Note: the PDK is modified. The flow below ran on IHP SG13G2 with a modified .lib file, in which the cells' delays, pin capacitances and power were randomly rescaled. The results are therefore not those of the original IHP SG13G2. The other PDK files (.lef, .gds, wire RC) are unchanged.

$ cat src/rtl/arm_imm_pkg.sv
// Shared types and field layout for the ARM operand-2 immediate encoder.
package arm_imm_pkg;
  typedef enum logic [1:0] {IDLE, SEARCH, DONE} state_t;

  localparam int ROT_COUNT = 16;
  localparam int IMM8_W    = 8;

  // imm12 = {rot, imm8}
  localparam int ROT_MSB  = 11;
  localparam int ROT_LSB  = 8;
  localparam int IMM8_MSB = 7;
  localparam int IMM8_LSB = 0;
endpackage

$ cat src/rtl/imm_rot_check.sv
// Checks whether one rotation of a 32-bit value fits an 8-bit immediate.
module imm_rot_check
  import arm_imm_pkg::*;
(
  input  logic [31:0]       val,
  input  logic [3:0]        rot,
  output logic              fits,
  output logic [IMM8_W-1:0] imm8
);
  logic [4:0]  sh;
  logic [31:0] v;

  // ROL by 2*rot undoes the decoder's ROR; shift by 32 yields 0 at rot 0
  assign sh   = {rot, 1'b0};
  assign v    = (val << sh) | (val >> (6'd32 - {1'b0, sh}));
  assign fits = (v[31:IMM8_W] == '0);
  assign imm8 = v[IMM8_W-1:0];
endmodule

$ cat src/rtl/imm_encoder.sv
// Iterative immediate encoder: one rotation per cycle, lowest rot wins.
module imm_encoder
  import arm_imm_pkg::*;
#(
  parameter bit ALLOW_INVERT = 1'b1
) (
  input  logic        clk,
  input  logic        rst,
  input  logic        in_valid,
  output logic        in_ready,
  input  logic [31:0] value,
  output logic        out_valid,
  input  logic        out_ready,
  output logic        encodable,
  output logic        inverted,
  output logic [11:0] imm12
);
  state_t              state;
  logic [3:0]          rot;
  logic [31:0]         val_q;
  logic                plain_fits, inv_fits_raw, inv_fits;
  logic [IMM8_W-1:0]   plain_imm8, inv_imm8;

  imm_rot_check u_plain (.val(val_q),  .rot(rot), .fits(plain_fits),   .imm8(plain_imm8));
  imm_rot_check u_inv   (.val(~val_q), .rot(rot), .fits(inv_fits_raw), .imm8(inv_imm8));

  assign inv_fits = ALLOW_INVERT && inv_fits_raw;
  assign in_ready = (state == IDLE) && !rst;

  always_ff @(posedge clk or posedge rst) begin
    if (rst) begin
      state     <= IDLE;
      rot       <= '0;
      val_q     <= '0;
      out_valid <= 1'b0;
      encodable <= 1'b0;
      inverted  <= 1'b0;
      imm12     <= '0;
    end else begin
      case (state)
        IDLE: if (in_valid) begin
          val_q <= value;
          rot   <= '0;
          state <= SEARCH;
        end
        SEARCH: begin
          // plain match has priority over the inverted one at the same rot
          if (plain_fits) begin
            encodable                 <= 1'b1;
            inverted                  <= 1'b0;
            imm12[ROT_MSB:ROT_LSB]    <= rot;
            imm12[IMM8_MSB:IMM8_LSB]  <= plain_imm8;
            out_valid                 <= 1'b1;
            state                     <= DONE;
          end else if (inv_fits) begin
            encodable                 <= 1'b1;
            inverted                  <= 1'b1;
            imm12[ROT_MSB:ROT_LSB]    <= rot;
            imm12[IMM8_MSB:IMM8_LSB]  <= inv_imm8;
            out_valid                 <= 1'b1;
            state                     <= DONE;
          end else if (rot == 4'(ROT_COUNT - 1)) begin
            encodable <= 1'b0;
            inverted  <= 1'b0;
            imm12     <= '0;
            out_valid <= 1'b1;
            state     <= DONE;
          end else begin
            rot <= rot + 4'd1;
          end
        end
        DONE: if (out_ready) begin
          out_valid <= 1'b0;
          state     <= IDLE;
        end
        default: state <= IDLE;
      endcase
    end
  end
endmodule

$ cat config.mk
export PLATFORM = ihp-sg13g2
export DESIGN_NAME = imm_encoder
export DESIGN_NICKNAME = d
export VERILOG_FILES = /design/src/rtl/arm_imm_pkg.sv /design/src/rtl/imm_rot_check.sv /design/src/rtl/imm_encoder.sv
export SDC_FILE = /design/constraint.sdc
export NUM_CORES = 1
export LEC_CHECK = 0
export BUFFER_PORTS_ARGS = -buffer_cell sg13g2_buf_2
export CAP_MARGIN = 20
export CORE_MARGIN = 20
export CORE_UTILIZATION = 62
export CTS_CLUSTER_SIZE = 4
export DETAILED_ROUTE_END_ITERATION = 10
export GPL_TIMING_DRIVEN = 0
export LIB_FILES = /design/modified/sg13g2_stdcell_typ_1p20V_25C.lib
export PLACE_DENSITY = 0.86
export SYNTH_ARGS = -nofsm -noshare
export SYNTH_HDL_FRONTEND = slang
export SYNTH_SLANG_ARGS = --single-unit
$ cat constraint.sdc
create_clock -name clk -period 1.7 [get_ports clk]
set_input_delay 0.085 -clock clk [delete_from_list [all_inputs] [get_ports clk]]
set_output_delay 0.085 -clock clk [all_outputs]
set_load 0.02 [all_outputs]
$ cat ihp-sg13g2_excerpts/config.mk
# From ihp-sg13g2/config.mk (excerpt)
# A value set with ?= is a default, which the design's own settings replace.
export DONT_USE_CELLS += \
sg13g2_lgcp_1 \
sg13g2_sighold \
sg13g2_slgcp_1 \
sg13g2_dfrbp_2
export IO_PLACER_V ?= Metal2
export IO_PLACER_H ?= Metal3
export MIN_ROUTING_LAYER    ?= Metal2
export MAX_ROUTING_LAYER    ?= Metal5
$ cat ihp-sg13g2_excerpts/tech.lef
# From ihp-sg13g2/lef/sg13g2_tech.lef (excerpt)
LAYER Metal2
  TYPE ROUTING ;
  DIRECTION VERTICAL ;
  PITCH 0.48 ;
  WIDTH 0.20 ;
END Metal2
LAYER Metal3
  TYPE ROUTING ;
  DIRECTION HORIZONTAL ;
  PITCH 0.42 ;
  WIDTH 0.20 ;
END Metal3
LAYER Metal4
  TYPE ROUTING ;
  DIRECTION VERTICAL ;
  PITCH 0.48 ;
  WIDTH 0.20 ;
END Metal4
LAYER Metal5
  TYPE ROUTING ;
  DIRECTION HORIZONTAL ;
  PITCH 0.42 ;
  WIDTH 0.20 ;
END Metal5
# From ihp-sg13g2/lef/sg13g2_stdcell.lef (excerpt)
SITE CoreSite
  CLASS CORE ;
  SIZE 0.48 BY 3.78 ;
END CoreSite
$ cat ihp-sg13g2_excerpts/setRC.tcl
# From ihp-sg13g2/setRC.tcl (excerpt)
# Resistance in kohm and capacitance in pF, per um of wire. Final timing uses extracted values instead.
set_layer_rc -layer Metal2 -resistance 2.53519E-03 -capacitance 1.69121E-04
set_layer_rc -layer Metal3 -resistance 1.54329E-03 -capacitance 1.82832E-04
set_layer_rc -layer Metal4 -resistance 6.31424E-04 -capacitance 1.66454E-04
set_layer_rc -layer Metal5 -resistance 6.84051E-04 -capacitance 8.57431E-05
set_wire_rc -signal -resistance 2.07259E-03 -capacitance 1.73072E-04
set_wire_rc -clock -resistance 2.48603E-03 -capacitance 1.44812E-04
$ cat ihp-sg13g2_excerpts/modified/cells.lib
/* modified .lib: these are not the original PDK's values */
/* Excerpt of the modified library that the flow read. Cells: for some kinds of gate, the type with
   the most total area after synthesis of run 1. It also covers part of the worst setup path after
   synthesis of run 1. Delay tables are given for some arcs of that path, cut to the rows and
   columns near its slews and loads. Where several tables fit an arc's edges, the slowest sets its
   delay; tables that set no delay on this path are left out. Further tables are examples, with
   their first few index points only. Everything else is left out. */
/* /design/modified/sg13g2_stdcell_typ_1p20V_25C.lib (modified) */
library (sg13g2_stdcell_typ_1p20V_25C) {
  delay_model : table_lookup;
  capacitive_load_unit (1,pf);
  leakage_power_unit : "1pW";
  time_unit : "1ns";
  voltage_unit : "1V";
  nom_voltage : 1.2;
  power_lut_template (POWER_7x7ds1) {
    variable_1 : input_transition_time;
    variable_2 : total_output_net_capacitance;
  }
  lu_table_template (TIMING_DELAY_7x7ds1) {
    variable_1 : input_net_transition;
    variable_2 : total_output_net_capacitance;
  }
  power_lut_template (passive_POWER_7x1ds1) {
    variable_1 : input_transition_time;
  }
  cell (sg13g2_a21o_1) {
    area : 12.7008;
    cell_leakage_power : 112.39;
    pin (X) {
      direction : "output";
      function : "((A1*A2)+B1)";
    }
    pin (A1) {
      direction : "input";
      capacitance : 0.00255453;
    }
    pin (A2) {
      direction : "input";
      capacitance : 0.0026389;
    }
    pin (B1) {
      direction : "input";
      capacitance : 0.00247373;
    }
  }
  cell (sg13g2_a21o_2) {
    area : 14.5152;
    pin (X) {
      direction : "output";
      function : "((A1*A2)+B1)";
      timing () {
        related_pin : "B1";
        timing_sense : positive_unate;
        timing_type : combinational;
        when : "(A1 * !A2)";
        cell_rise (TIMING_DELAY_7x7ds1) {
          index_1 ("0.0966, 0.174");
          index_2 ("0.001, 0.0468");
          values ( \
            "0.0567112, 0.1013", \
            "0.071051, 0.117485" \
          );
        }
      }
    }
    pin (A1) {
      direction : "input";
      capacitance : 0.00272481;
    }
    pin (A2) {
      direction : "input";
      capacitance : 0.00271884;
    }
    pin (B1) {
      direction : "input";
      capacitance : 0.00258362;
    }
  }
  cell (sg13g2_and2_1) {
    area : 9.072;
    cell_leakage_power : 111.464;
    pin (X) {
      direction : "output";
      function : "(A*B)";
      timing () {
        related_pin : "A";
        timing_sense : positive_unate;
        timing_type : combinational;
        cell_rise (TIMING_DELAY_7x7ds1) {
          index_1 ("0.0186, 0.0966");
          index_2 ("0.001, 0.0234");
          values ( \
            "0.0404415, 0.0824", \
            "0.0600772, 0.102629" \
          );
        }
      }
    }
    pin (A) {
      direction : "input";
      capacitance : 0.0022883;
    }
    pin (B) {
      direction : "input";
      capacitance : 0.00228251;
    }
  }
  cell (sg13g2_buf_1) {
    area : 7.2576;
    cell_leakage_power : 123.555;
    pin (X) {
      direction : "output";
      function : "A";
      internal_power () {
        related_pin : "A";
        rise_power (POWER_7x7ds1) {
          index_1 ("0.0186, 0.0966");
          index_2 ("0.001, 0.0234, 0.039");
          values ( \
            "0.00617157, 0.00661437, 0.006603", \
            "0.00587849, 0.00624144, 0.00632438" \
          );
        }
      }
    }
    pin (A) {
      direction : "input";
      capacitance : 0.00176544;
    }
  }
  cell (sg13g2_buf_4) {
    area : 14.5152;
    pin (X) {
      direction : "output";
      function : "A";
      timing () {
        related_pin : "A";
        timing_sense : positive_unate;
        timing_type : combinational;
        cell_fall (TIMING_DELAY_7x7ds1) {
          index_1 ("0.0966, 0.174, 0.3294");
          index_2 ("0.001, 0.0936");
          values ( \
            "0.0878637, 0.145248", \
            "0.109582, 0.168802", \
            "0.140487, 0.20397" \
          );
        }
      }
    }
    pin (A) {
      direction : "input";
      capacitance : 0.00288768;
    }
  }
  cell (sg13g2_dfrbpq_1) {
    area : 48.9888;
    cell_leakage_power : 576.883;
    pin (Q) {
      direction : "output";
      function : "IQ";
      timing () {
        related_pin : "CLK";
        timing_sense : non_unate;
        timing_type : rising_edge;
        cell_rise (TIMING_DELAY_7x7ds1) {
          index_1 ("0.0186, 0.0966, 0.174");
          index_2 ("0.001, 0.0234");
          values ( \
            "0.121923, 0.172814", \
            "0.151229, 0.202568", \
            "0.171251, 0.222495" \
          );
        }
      }
    }
    pin (CLK) {
      direction : "input";
      capacitance : 0.00232653;
      internal_power () {
        rise_power (passive_POWER_7x1ds1) {
          index_1 ("0.0186, 0.0966");
          values ( \
            "0.0117096, 0.0113001" \
          );
        }
      }
    }
    pin (D) {
      direction : "input";
      capacitance : 0.00119248;
    }
    pin (RESET_B) {
      direction : "input";
      capacitance : 0.00427279;
    }
    ff (IQ,IQN) {
      clear : "RESET_B'";
      clocked_on : "CLK";
      next_state : "D";
    }
  }
  cell (sg13g2_inv_1) {
    area : 5.4432;
    cell_leakage_power : 42.8422;
    pin (Y) {
      direction : "output";
      function : "!(A)";
      timing () {
        related_pin : "A";
        timing_sense : negative_unate;
        timing_type : combinational;
        cell_rise (TIMING_DELAY_7x7ds1) {
          index_1 ("0.0186, 0.0966");
          index_2 ("0.001, 0.0234, 0.039");
          values ( \
            "0.0121332, 0.0500892, 0.0756008", \
            "0.0235017, 0.0751536, 0.101682" \
          );
        }
      }
    }
    pin (A) {
      direction : "input";
      capacitance : 0.00266673;
    }
  }
  cell (sg13g2_mux2_1) {
    area : 18.144;
    cell_leakage_power : 182.291;
    pin (X) {
      direction : "output";
      function : "(!S*A0)+(S*A1)";
      timing () {
        related_pin : "A0";
        timing_sense : positive_unate;
        timing_type : combinational;
        cell_fall (TIMING_DELAY_7x7ds1) {
          index_1 ("0.0186, 0.0966");
          index_2 ("0.001, 0.0234");
          values ( \
            "0.0787202, 0.139009", \
            "0.104314, 0.165486" \
          );
        }
      }
      internal_power () {
        related_pin : "S";
        rise_power (POWER_7x7ds1) {
          index_1 ("0.0186, 0.0966, 0.174");
          index_2 ("0.001, 0.0234");
          values ( \
            "0.00980291, 0.010214", \
            "0.00970426, 0.0100945", \
            "0.00967057, 0.00998431" \
          );
        }
      }
    }
    pin (A0) {
      direction : "input";
      capacitance : 0.00278055;
    }
    pin (A1) {
      direction : "input";
      capacitance : 0.00288461;
    }
    pin (S) {
      direction : "input";
      capacitance : 0.00505031;
    }
  }
  cell (sg13g2_nand3_1) {
    area : 9.072;
    cell_leakage_power : 94.1596;
    pin (Y) {
      direction : "output";
      function : "!(A*B*C)";
    }
    pin (A) {
      direction : "input";
      capacitance : 0.00259179;
    }
    pin (B) {
      direction : "input";
      capacitance : 0.00270854;
    }
    pin (C) {
      direction : "input";
      capacitance : 0.00268125;
    }
  }
  cell (sg13g2_nand4_1) {
    area : 10.8864;
    pin (Y) {
      direction : "output";
      function : "!(A*B*C*D)";
      timing () {
        related_pin : "B";
        timing_sense : negative_unate;
        timing_type : combinational;
        cell_fall (TIMING_DELAY_7x7ds1) {
          index_1 ("0.0186, 0.0966");
          index_2 ("0.001, 0.0234, 0.039");
          values ( \
            "0.0605397, 0.211818, 0.315802", \
            "0.0825388, 0.239041, 0.343535" \
          );
        }
      }
    }
    pin (A) {
      direction : "input";
      capacitance : 0.00258393;
    }
    pin (B) {
      direction : "input";
      capacitance : 0.00270931;
    }
    pin (C) {
      direction : "input";
      capacitance : 0.00272616;
    }
    pin (D) {
      direction : "input";
      capacitance : 0.00269941;
    }
  }
  cell (sg13g2_nor2b_1) {
    area : 9.072;
    cell_leakage_power : 148.494;
    pin (Y) {
      direction : "output";
      function : "!(A+!B_N)";
    }
    pin (A) {
      direction : "input";
      capacitance : 0.00236802;
    }
    pin (B_N) {
      direction : "input";
      capacitance : 0.0018354;
    }
  }
  cell (sg13g2_nor4_2) {
    area : 21.7728;
    pin (Y) {
      direction : "output";
      function : "!(A+B+C+D)";
      timing () {
        related_pin : "B";
        timing_sense : negative_unate;
        timing_type : combinational;
        cell_rise (TIMING_DELAY_7x7ds1) {
          index_1 ("0.0186, 0.0966");
          index_2 ("0.001, 0.0468");
          values ( \
            "0.0734174, 0.263034", \
            "0.0909227, 0.281457" \
          );
        }
      }
    }
    pin (A) {
      direction : "input";
      capacitance : 0.00466469;
    }
    pin (B) {
      direction : "input";
      capacitance : 0.0046309;
    }
    pin (C) {
      direction : "input";
      capacitance : 0.00459437;
    }
    pin (D) {
      direction : "input";
      capacitance : 0.00448252;
    }
  }
  cell (sg13g2_o21ai_1) {
    area : 9.072;
    cell_leakage_power : 65.8528;
    pin (Y) {
      direction : "output";
      function : "!((A1+A2)*B1)";
      timing () {
        related_pin : "A1";
        timing_sense : negative_unate;
        timing_type : combinational;
        cell_fall (TIMING_DELAY_7x7ds1) {
          index_1 ("0.0186, 0.0966");
          index_2 ("0.001, 0.0234");
          values ( \
            "0.0449524, 0.137142", \
            "0.0710158, 0.171258" \
          );
        }
      }
    }
    pin (A1) {
      direction : "input";
      capacitance : 0.00374242;
    }
    pin (A2) {
      direction : "input";
      capacitance : 0.00370807;
    }
    pin (B1) {
      direction : "input";
      capacitance : 0.00356269;
    }
  }
  cell (sg13g2_or2_1) {
    area : 9.072;
    cell_leakage_power : 64.3412;
    pin (X) {
      direction : "output";
      function : "(A+B)";
      timing () {
        related_pin : "A";
        timing_sense : positive_unate;
        timing_type : combinational;
        cell_rise (TIMING_DELAY_7x7ds1) {
          index_1 ("0.0186, 0.0966");
          index_2 ("0.001, 0.0234, 0.039");
          values ( \
            "0.049039, 0.106437, 0.144223", \
            "0.0813714, 0.139224, 0.177057" \
          );
        }
      }
    }
    pin (A) {
      direction : "input";
      capacitance : 0.00249344;
    }
    pin (B) {
      direction : "input";
      capacitance : 0.00232009;
    }
  }
  cell (sg13g2_xnor2_1) {
    area : 14.5152;
    cell_leakage_power : 181.133;
    pin (Y) {
      direction : "output";
      function : "!(A^B)";
      timing () {
        related_pin : "A";
        timing_sense : non_unate;
        timing_type : combinational;
        cell_rise (TIMING_DELAY_7x7ds1) {
          index_1 ("0.0186, 0.0966, 0.174");
          index_2 ("0.001, 0.0234");
          values ( \
            "0.041341, 0.141675", \
            "0.0622727, 0.166123", \
            "0.0752759, 0.187239" \
          );
        }
      }
    }
    pin (A) {
      direction : "input";
      capacitance : 0.00410391;
    }
    pin (B) {
      direction : "input";
      capacitance : 0.00371447;
    }
  }
}
Results with the modified .lib:
# Cells and area after synthesis of run 1, for the excerpt's cell types
# synth_cell_usage
lib_cell	count	area_um2
dfrbpq_1	53	2596.4
mux2_1	99	1796.3
buf_1	47	341.1
a21o_1	20	254.0
o21ai_1	27	244.9
nand3_1	17	154.2
nor2b_1	16	145.2
and2_1	14	127.0
nand4_1	11	119.8
buf_4	6	87.1
or2_1	7	63.5
nor4_2	2	43.5
inv_1	7	38.1
xnor2_1	2	29.0
a21o_2	1	14.5
types not in the excerpt (19)	169	2806.2
total	498	8860.8

# Slew, load and delay along the worst setup path after synthesis of run 1
# No wires, ideal clock.
# synth_path_start
path_kind	register to register
launch_clk_at_ns	0.0000
# synth_arcs
lib_cell	pins	edge_in_out	input_slew_ns	fanout	output_load_pF	cell_delay_ns	out_arrival_ns
dfrbpq_1	CLK->Q	rise->rise	0.0000	1	0.0135	0.1433	0.1433
buf_16	A->X	rise->rise	0.0509	8	0.0593	0.0732	0.2165
buf_16	A->X	rise->rise	0.0264	10	0.0526	0.0616	0.2781
mux2_2	S->X	rise->fall	0.0240	6	0.0160	0.1524	0.4305
mux4_1	A3->X	fall->fall	0.0457	4	0.0096	0.1727	0.6032
mux2_1	A0->X	fall->fall	0.0475	2	0.0081	0.1074	0.7106
nor4_2	B->Y	fall->rise	0.0404	1	0.0028	0.0858	0.7964
nand4_1	B->Y	rise->fall	0.0605	1	0.0046	0.0974	0.8938
nor4_2	B->Y	fall->rise	0.0787	4	0.0116	0.1309	1.0247
a21o_2	B1->X	rise->rise	0.1106	4	0.0140	0.0720	1.0967
o21ai_1	A1->Y	rise->fall	0.0292	5	0.0132	0.0991	1.1958
buf_4	A->X	fall->fall	0.0972	10	0.0268	0.1040	1.2998
a21o_1	A2->X	fall->fall	0.0330	1	0.0012	0.0652	1.3650
# synth_path_end
t_arrival_ns	1.3650
required_time_ns	1.6099
setup_slack_ns	0.2449

Results with the modified .lib:
==> results.toml, run 1 <==
[sta]
setup_viol = 14
timing.setup.tns_ps = -744
rsz0062_at_grt = "true"
maxSlewViolCount = 0
report.final.hold_viol_count = 0
drv_fanout = 0
final.setup.worst_slack_ps = -71.0
worst_setup_skew_after_layout_ps = 17.7
whs_ps = 19.5
worst_pin_slew_ps = 243
fmax_mhz = 565
final.min_clock_period_ps = 1770
worst_slew_margin_rel_pct = 90.3
final.period_utilization_pct = 104

[clocking]
post_cts_hold_buffer_count = 0
clock_tree.buffer_depth = 2
cts_sinks = 53
clkTransAtPathRegs_ps = 40
cts_tree = "done"
cts-buffers-inserted = 9
clock_latency_on_the_worst_skew_pair_ps = 210
htree_levels = 3
root_buffer = "sg13g2_buf_4"

[route]
detail_route.iter0.violations = 763
wirelength_mm = 24.7
dr_wl_metal3_mm = 10.1
detail_route.wirelength.metal2_mm = 10.6
routed-via-count = 5185
wl_metal4_mm = 3.70
drt-vias-per-instance = 7.92
post-route-drc-count = 0
drtAntennaViolNets = 0
wire_per_inst_um = 37.7
detail_route.first_pass.iterations = 5

[hold_path]
hold_class = "in -> reg"

[floorplanning]
die_area_um2 = 25500
core_area_um2 = 13500
rows = 30
chipHeight_um = 160
n_tap_cell = 0
io_pins = 52
floorplan.initialDensity_pct = 65.6
die_wd_um = 160

[synth]
register_area_share_after_synthesis_pct = 29.3
synth_cells = 498
most_frequent_cell_after_synthesis = "sg13g2_mux2_1"
synth-seq-cells = 53
mappedNetlistNets = 534
mappedNetlistArea_um2 = 8860
synth_top_cell_by_area = "sg13g2_dfrbpq_1"
yosys-top-cells-count = "sg13g2_mux2_1, sg13g2_dfrbpq_1, sg13g2_buf_1"
synth_area_leaders = "sg13g2_dfrbpq_1, sg13g2_mux2_1, sg13g2_mux4_1"
ys.warnings.count = 1
synthFlopType = "sg13g2_dfrbpq_1"
netlist-cell-type-count = 34
postSynthAreaPerCell_um2 = 17.8
synth.top_cell.area_share_pct = 29.3

[place]
placer_s_final_routability_congestion_estimate = 0.558
pre_cts_slack_ps = -646
place_hpwl_mm = 17.3
buffer_ports.inserted = 51

[setup_path]
critical_path.startpoint_type = "flop"
timing_worst_setup_path_type = "reg -> reg"
cp.required_ps = 1820
crit_fanout = 8
timing.critical_path.mode_cell = "sg13g2_buf_16"
largest_delay_contributor_family_on_the_critical_path = "buffers and inverters"
timing.critical_path.cells = "buf_16 -> buf_1 -> buf_8 -> buf_16 -> buf_8 -> buf_16 -> mux4_1 -> a22oi_1 -> o21ai_1 -> nor4_2 -> nand3_1 -> nor4_2 -> a21o_2 -> o21ai_1 -> buf_4 -> buf_16 -> a21o_1"
setup.worst_path.end_class = "flop"
critical_path.n_buffers_inverters = 8
ff2ff_setup_slack_ps = -70
timing.critical_path.slowest_cell_delay_ps = 200
cp_max_stage_cell = "sg13g2_mux4_1"
cp_data_arrival_time_ps = 1890

[cells_and_area]
finalNetCount = 690
post-route-util_pct = 79.2
area_delta_synth_final_pct = 20.7
n_antenna_cell = 0
fraction_of_layout_instances_using_a_drive_strength_above_1_pct = 21.8
fillerInstances = 492

[grt]
grt_antenna_before_repair = 0
grt_remaining_overflow = 0
grt_max_degree = 9
grt_first_pass_wirelength_mm = 35.0
grt_use_total_pct = 12.1
first_global_vias = 4775

[run_status]
status = "complete, but fails checks"
violations = "negative setup slack"

[flow_run]
maxCapViolations = 0
logic make-up after synthesis:
kind of cell | after synthesis | synth area share, %
XOR/XNOR | 2 | 0.328
buffers and inverters | 79 | 8.72
flip-flops | 53 | 29.3
AO/OA/AOI/OAI | 86 | 10.3
multiplexers | 139 | 36.9
AND/OR/NAND/NOR | 139 | 14.5
metal layers:
layer	part of all wire (%)	track usage, %
Metal2	43	29.4
Metal3	41	18.3
Metal4	15	2.13
Metal5	0.95	0
repair_timing:
action / 4_1_cts / 5_1_grt
pin swaps: 14 / 17
hold endpoints to repair: 0 / 0
setup endpoints to repair: 21 / 19
gates resized for setup: 66 / 25
setup buffers: 21 / 34
metrics by stage:
stage | cells | cell area (um^2)
floorplan | 498 | 8860
global placement | 549 | 9320
detailed placement | 591 | 9630
CTS | 623 | 10200
global route | 655 | 10700
finish | 655 | 10700
cell type report:
class / instances / area [um^2] / share of cell area [%]
multi-input cells: 366 / 5590 / 52.2
clock inverters: 3 / 16.3 / 0.153
clock buffers: 9 / 131 / 1.22
repair buffers: 146 / 1550 / 14.5
flip-flops and latches: 53 / 2600 / 24.3
plain buffers: 69 / 760 / 7.11
inverters: 9 / 58.1 / 0.543
cell usage in the layout, fill, tap and decap left out, types with 10 or more instances in the layout:
cell type	n
sg13g2_buf_1	109
sg13g2_mux2_1	92
sg13g2_buf_2	70
sg13g2_dfrbpq_1	52
sg13g2_mux4_1	37
sg13g2_buf_4	27
sg13g2_o21ai_1	27
sg13g2_a21o_1	20
sg13g2_a22oi_1	19
sg13g2_nand2_1	18
sg13g2_nand3_1	17
sg13g2_nor2_1	16
sg13g2_nor2b_1	15
sg13g2_a21oi_1	15
sg13g2_and2_1	14
sg13g2_nor3_1	12
sg13g2_nand4_1	11
sg13g2_mux2_2	10
final timing paths:
kind	start	end	depth (start not counted)
max	rot[0]	imm12[8]	17
min	out_ready	state[1]	2
max reg2reg	rot[0]	imm12[8]	17
min reg2reg	inverted	inverted	1
max in group asynchronous	rst	val_q[11]	5
min in group asynchronous	rst	val_q[18]	3
state kept, by name (all words and copies together), names as in the netlist:
name,count
state,2
val_q,32
inverted,1
rot,4
imm12,12
out_valid,1
encodable,1
Power of run 1 is not shown: default switching activity piles up to over one toggle a cycle in this logic, so the estimate is an artifact.
==> inputs of run 2 (changes only) <==
--- a/config.mk
+++ b/config.mk
@@ -14,6 +14,7 @@
 export GPL_TIMING_DRIVEN = 0
 export LIB_FILES = /design/modified/sg13g2_stdcell_typ_1p20V_25C.lib
 export PLACE_DENSITY = 0.86
+export RECOVER_POWER = 50
 export SYNTH_ARGS = -nofsm -noshare
 export SYNTH_HDL_FRONTEND = slang
 export SYNTH_SLANG_ARGS = --single-unit
Results with the modified .lib:
==> run 2 against run 1 <==
Effect of this change: the run still ends with negative setup slack unresolved; non-clock buffer count unchanged; clock-buffer cell count unchanged; fmax increased by 0.28%.
==> results.toml, run 2 (same netlist as run 1, synthesis figures left out) <==
[sta]
setup_viol = 14
whs_ps = 19.2
fmax_mhz = 566
worst_slew_margin_rel_pct = 90.2
final.period_utilization_pct = 104
worst_pin_slew_ps = 245
report.final.hold_viol_count = 0
rsz0062_at_grt = "true"
drv_fanout = 0
maxSlewViolCount = 0
final.min_clock_period_ps = 1770
final.setup.worst_slack_ps = -66.0
worst_setup_skew_after_layout_ps = 17.6

[grt]
first_global_vias = 4775
grt_max_degree = 9
grt_first_pass_wirelength_mm = 35.0
grt_remaining_overflow = 0
grt_use_total_pct = 12.1
grt_antenna_before_repair = 0

[run_status]
status = "complete, but fails checks"
violations = "negative setup slack"

[floorplanning]
core_area_um2 = 13500
io_pins = 52
chipHeight_um = 160
n_tap_cell = 0
rows = 30
floorplan.initialDensity_pct = 65.6
die_area_um2 = 25500
die_wd_um = 160

[hold_path]
hold_class = "in -> reg"

[route]
wirelength_mm = 24.6
drt-vias-per-instance = 7.91
detail_route.iter0.violations = 670
wire_per_inst_um = 37.5
routed-via-count = 5179
detail_route.first_pass.iterations = 5
post-route-drc-count = 0
drtAntennaViolNets = 0

[cells_and_area]
largest_reg_flops = 32
largest_register = "val_q"
n_antenna_cell = 0
fillerInstances = 504
fraction_of_layout_instances_using_a_drive_strength_above_1_pct = 19.4
top_regs = "val_q: 32 flops, imm12: 12 flops, rot: 4 flops"
finalNetCount = 690
final_area_um2 = 10700
instances_no_fill = 655
most_frequent_standard_cell_in_the_layout_excluding_fill_and_tap_cells = "sg13g2_buf_1"
area_delta_synth_final_pct = 20.4
commonest_cells_after_routing_fill_and_taps_aside = "sg13g2_buf_1, sg13g2_mux2_1, sg13g2_buf_2"

[place]
place_hpwl_mm = 17.3
pre_cts_slack_ps = -646
buffer_ports.inserted = 51
detailed_place.area_um2 = 9630
placer_s_final_routability_congestion_estimate = 0.558
cell_total_after_placement = 591

[clocking]
clkTransAtPathRegs_ps = 50
cts_sinks = 53
cts-buffers-inserted = 9
clock_tree.buffer_depth = 2
cts_tree = "done"
clock_latency_on_the_worst_skew_pair_ps = 210
htree_levels = 3
root_buffer = "sg13g2_buf_4"

[setup_path]
setup.worst_path.end_class = "flop"
cp.required_ps = 1820
crit_fanout = 8
timing_worst_setup_path_type = "reg -> reg"
critical_path.startpoint_type = "flop"
cp_data_arrival_time_ps = 1880

[flow_run]
maxCapViolations = 0
run 2: cell count changes in the layout (fill, tap and decap cells not counted):
cell,delta
sg13g2_buf_1,+16
sg13g2_buf_2,-16
run 2: worst paths after layout:
| kind | startpoint | to | slack, ps | cells after the start |
|---|---|---|---|---|
| worst max-delay path | rot[0] | imm12[8] | -70 | 17 |
| worst min register to register | inverted | inverted | 220 | 1 |
| min in group asynchronous | rst | val_q[18] | 170 | 3 |
| worst max register to register | rot[0] | imm12[8] | -70 | 17 |
| worst min-delay path | out_ready | state[1] | 20 | 2 |
| max in group asynchronous | rst | val_q[11] | 990 | 5 |
run 2: repair_timing:
item | CTS | global route
setup buffers | 21 | 34
pin swaps | 14 | 17
endpoints found under the setup margin | 21 | 19
hold buffers | 0 | 0
gates resized for setup | 66 | 25
run 2: worst max-delay path, stage by stage, from the launching register on:
cell	delay, ps
sg13g2_dfrbpq_2	160
sg13g2_buf_16	70
sg13g2_buf_1	70
sg13g2_buf_8	70
sg13g2_buf_16	60
sg13g2_buf_8	60
sg13g2_buf_16	70
sg13g2_mux4_1	210
sg13g2_a22oi_1	60
sg13g2_o21ai_1	100
sg13g2_nor4_2	120
sg13g2_nand3_1	110
sg13g2_nor4_2	120
sg13g2_a21o_2	70
sg13g2_o21ai_1	100
sg13g2_buf_4	110
sg13g2_buf_16	70
sg13g2_a21o_1	60
run 2: metal layers:
metal / wire length, um / track usage (%) / vias to the layer above
Metal5: 401 / 0 / -
Metal2: 10800 / 29.4 / 2329
Metal1: - / - / 2241
Metal3: 9870 / 18.3 / 552
Metal4: 3530 / 2.13 / 57
run 2: per-stage QoR:
stage | setup TNS (ps) | util [%]
finish | -726 | 79.0
global route | -1710 | 79.0
floorplan | 0 | -
detailed placement | -9870 | 71.3
global placement | 0 | 69.1
CTS | 0 | 75.9
run 2: cell type report:
| class | count | area [um^2] | area share, % |
|---|---|---|---|
| Inverter | 9 | 58.1 | 0.544 |
| Clock buffer | 9 | 131 | 1.22 |
| Buffer | 69 | 760 | 7.13 |
| Clock inverter | 3 | 16.3 | 0.153 |
| Timing Repair Buffer | 146 | 1520 | 14.2 |
| Multi-Input combinational cell | 366 | 5590 | 52.4 |
| Sequential cell | 53 | 2600 | 24.4 |
Power of run 2 is left out for the same reason.
==> inputs of run 3 (changes only) <==
--- a/config.mk
+++ b/config.mk
@@ -7,8 +7,10 @@
 export LEC_CHECK = 0
 export BUFFER_PORTS_ARGS = -buffer_cell sg13g2_buf_2
 export CAP_MARGIN = 20
+export CORE_ASPECT_RATIO = 1.75
 export CORE_MARGIN = 20
 export CORE_UTILIZATION = 62
+export CTS_BUF_LIST = sg13g2_buf_2 sg13g2_buf_4 sg13g2_buf_8
 export CTS_CLUSTER_SIZE = 4
 export DETAILED_ROUTE_END_ITERATION = 10
 export GPL_TIMING_DRIVEN = 0
@@ -18,3 +20,4 @@
 export SYNTH_ARGS = -nofsm -noshare
 export SYNTH_HDL_FRONTEND = slang
 export SYNTH_SLANG_ARGS = --single-unit
+export TNS_END_PERCENT = 20
Results with the modified .lib:
==> run 3 against run 2 <==
Effect of this change: the run now ends clean; clock-buffer cell count did not move; global-route usage rose by 0.28 points; critical endpoint is now imm12[4]; clock skew fell by 13 ps; wire length rose by 2.5%; fmax rose by 4.9%; non-clock buffer count fell by 13; die area rose by 1.5%; largest cell class unchanged.
==> results.toml, run 3 (same netlist as run 1, synthesis figures left out) <==
[run_status]
status = "completed"

[grt]
metal3_usage_pct = 14.0
busiest_layer = "Metal2"
grt.metal2_usage_pct = 34.5
grt_max_degree = 9
grt_first_pass_wirelength_mm = 34.3
first_global_vias = 4589
grt_remaining_overflow = 0
grt.metal4_usage_pct = 4.57
grt_antenna_before_repair = 0
grt_use_total_pct = 12.4

[setup_path]
crit_fanout = 8
cp_max_stage_cell = "sg13g2_o21ai_1"
timing.critical_path.slowest_cell_delay_ps = 170
cp_data_arrival_time_ps = 1740
timing.critical_path.mode_cell = "sg13g2_buf_16"
critical_path.n_buffers_inverters = 7
critical_path.startpoint_type = "flop"
timing.critical_path.cells = "buf_16 -> buf_16 -> buf_16 -> mux2_2 -> buf_1 -> buf_1 -> a22oi_1 -> a22oi_1 -> o21ai_1 -> or4_1 -> nor4_2 -> a21o_2 -> o21ai_1 -> buf_4 -> buf_8 -> a21o_1"
largest_delay_contributor_family_on_the_critical_path = "compound AO/OA/AOI/OAI gates"
timing_worst_setup_path_type = "reg -> reg"
setup.worst_path.end_class = "flop"
cp.required_ps = 1760

[sta]
worst_pin_slew_ps = 236
worst_slew_margin_rel_pct = 90.6
report.final.hold_viol_count = 0
setup_viol = 0
final.setup.worst_slack_ps = 16.9
fmax_mhz = 594
drv_fanout = 0
rsz0062_at_grt = "true"
final.period_utilization_pct = 99.0
maxSlewViolCount = 0
worst_setup_skew_after_layout_ps = 4.59
final.min_clock_period_ps = 1680

[flow_run]
maxCapViolations = 0

[place]
place_hpwl_mm = 18.3
pre_cts_slack_ps = -625
buffer_ports.inserted = 51
placer_s_final_routability_congestion_estimate = 0.616
detailed_place.area_um2 = 9630
cell_total_after_placement = 591

[cells_and_area]
commonest_cells_after_routing_fill_and_taps_aside = "sg13g2_buf_1, sg13g2_mux2_1, sg13g2_buf_2"
largest_register = "val_q"
fillerInstances = 540
n_antenna_cell = 0
final_area_um2 = 10600
finalNetCount = 677
top_regs = "val_q: 32 flops, imm12: 12 flops, rot: 4 flops"
largest_reg_flops = 32
fraction_of_layout_instances_using_a_drive_strength_above_1_pct = 20.9
instances_no_fill = 642
area_delta_synth_final_pct = 20.1
most_frequent_standard_cell_in_the_layout_excluding_fill_and_tap_cells = "sg13g2_buf_1"

[route]
routed-via-count = 5295
drtAntennaViolNets = 0
detail_route.iter0.violations = 668
wirelength_mm = 25.2
drt-vias-per-instance = 8.25
post-route-drc-count = 0
wire_per_inst_um = 39.2
detail_route.first_pass.iterations = 5

[clocking]
clock_latency_on_the_worst_skew_pair_ps = 150
clock_tree.buffer_depth = 2
cts_sinks = 53
htree_levels = 3
clkTransAtPathRegs_ps = 30
cts-buffers-inserted = 9
cts_tree = "done"
root_buffer = "sg13g2_buf_8"

[floorplanning]
floorplan.initialDensity_pct = 63.7
rows = 41
n_tap_cell = 0
die_area_um2 = 25800
io_pins = 52
core_area_um2 = 13900
die_wd_um = 130
chipHeight_um = 198

[hold_path]
hold_class = "in -> reg"
run 3: through the flow:
stage / setup TNS, ps / utilization (%) / hold slack, ps
2_1_floorplan: 0 / - / 155
5_1_grt: -570 / 76.5 / 66.4
3_3_place_gp: 0 / 67.0 / 211
6_report: 0 / 76.5 / 73.9
4_1_cts: 0 / 73.5 / 69.4
3_5_place_dp: -9690 / 69.2 / 212
run 3: worst reg2reg max path: cells and delay by family (launching register included):
family	cells	stage delay, ps
DFF	1	150
AOI/OAI and AO/OA	6	600
and+or+nand+nor	2	160
buffers and inverters	7	530
muxes	1	160
run 3: worst paths after layout:
path	start	end	slack (ps)	cells after the start
max	rot[0]	imm12[4]	20	16
min reg2reg	imm12[5]	imm12[5]	220	1
max in group asynchronous	rst	val_q[25]	1040	5
min	out_ready	state[1]	70	2
min in group asynchronous	rst	state[1]	270	3
max reg2reg	rot[0]	imm12[4]	20	16
run 3: final cells by class:
type                    count  area [um^2]  share of cell area (%)
multi-input cells         366         5600                    52.6
flip-flops and latches     53         2600                    24.4
repair buffers            134         1400                    13.2
plain buffers              68          755                    7.09
clock buffers               9          212                    1.99
inverters                   9         58.1                   0.546
clock inverters             3         16.3                   0.153
run 3: timing repair:
item | in CTS | in global routing
endpoints found under the setup margin | 21 | 18
resized for setup | 58 | 35
cloned | 0 | 0
pin swaps | 8 | 19
setup buffers | 13 | 29
hold buffers | 0 | 0
run 3: layer usage:
metal / routed length [um] / part of all wire [%] / vias up
Metal1: - / - / 2219
Metal2: 11500 / 46 / 2405
Metal3: 8200 / 33 / 630
Metal4: 5330 / 21 / 41
Metal5: 133 / 0.53 / -
Power of run 3 is left out for the same reason.
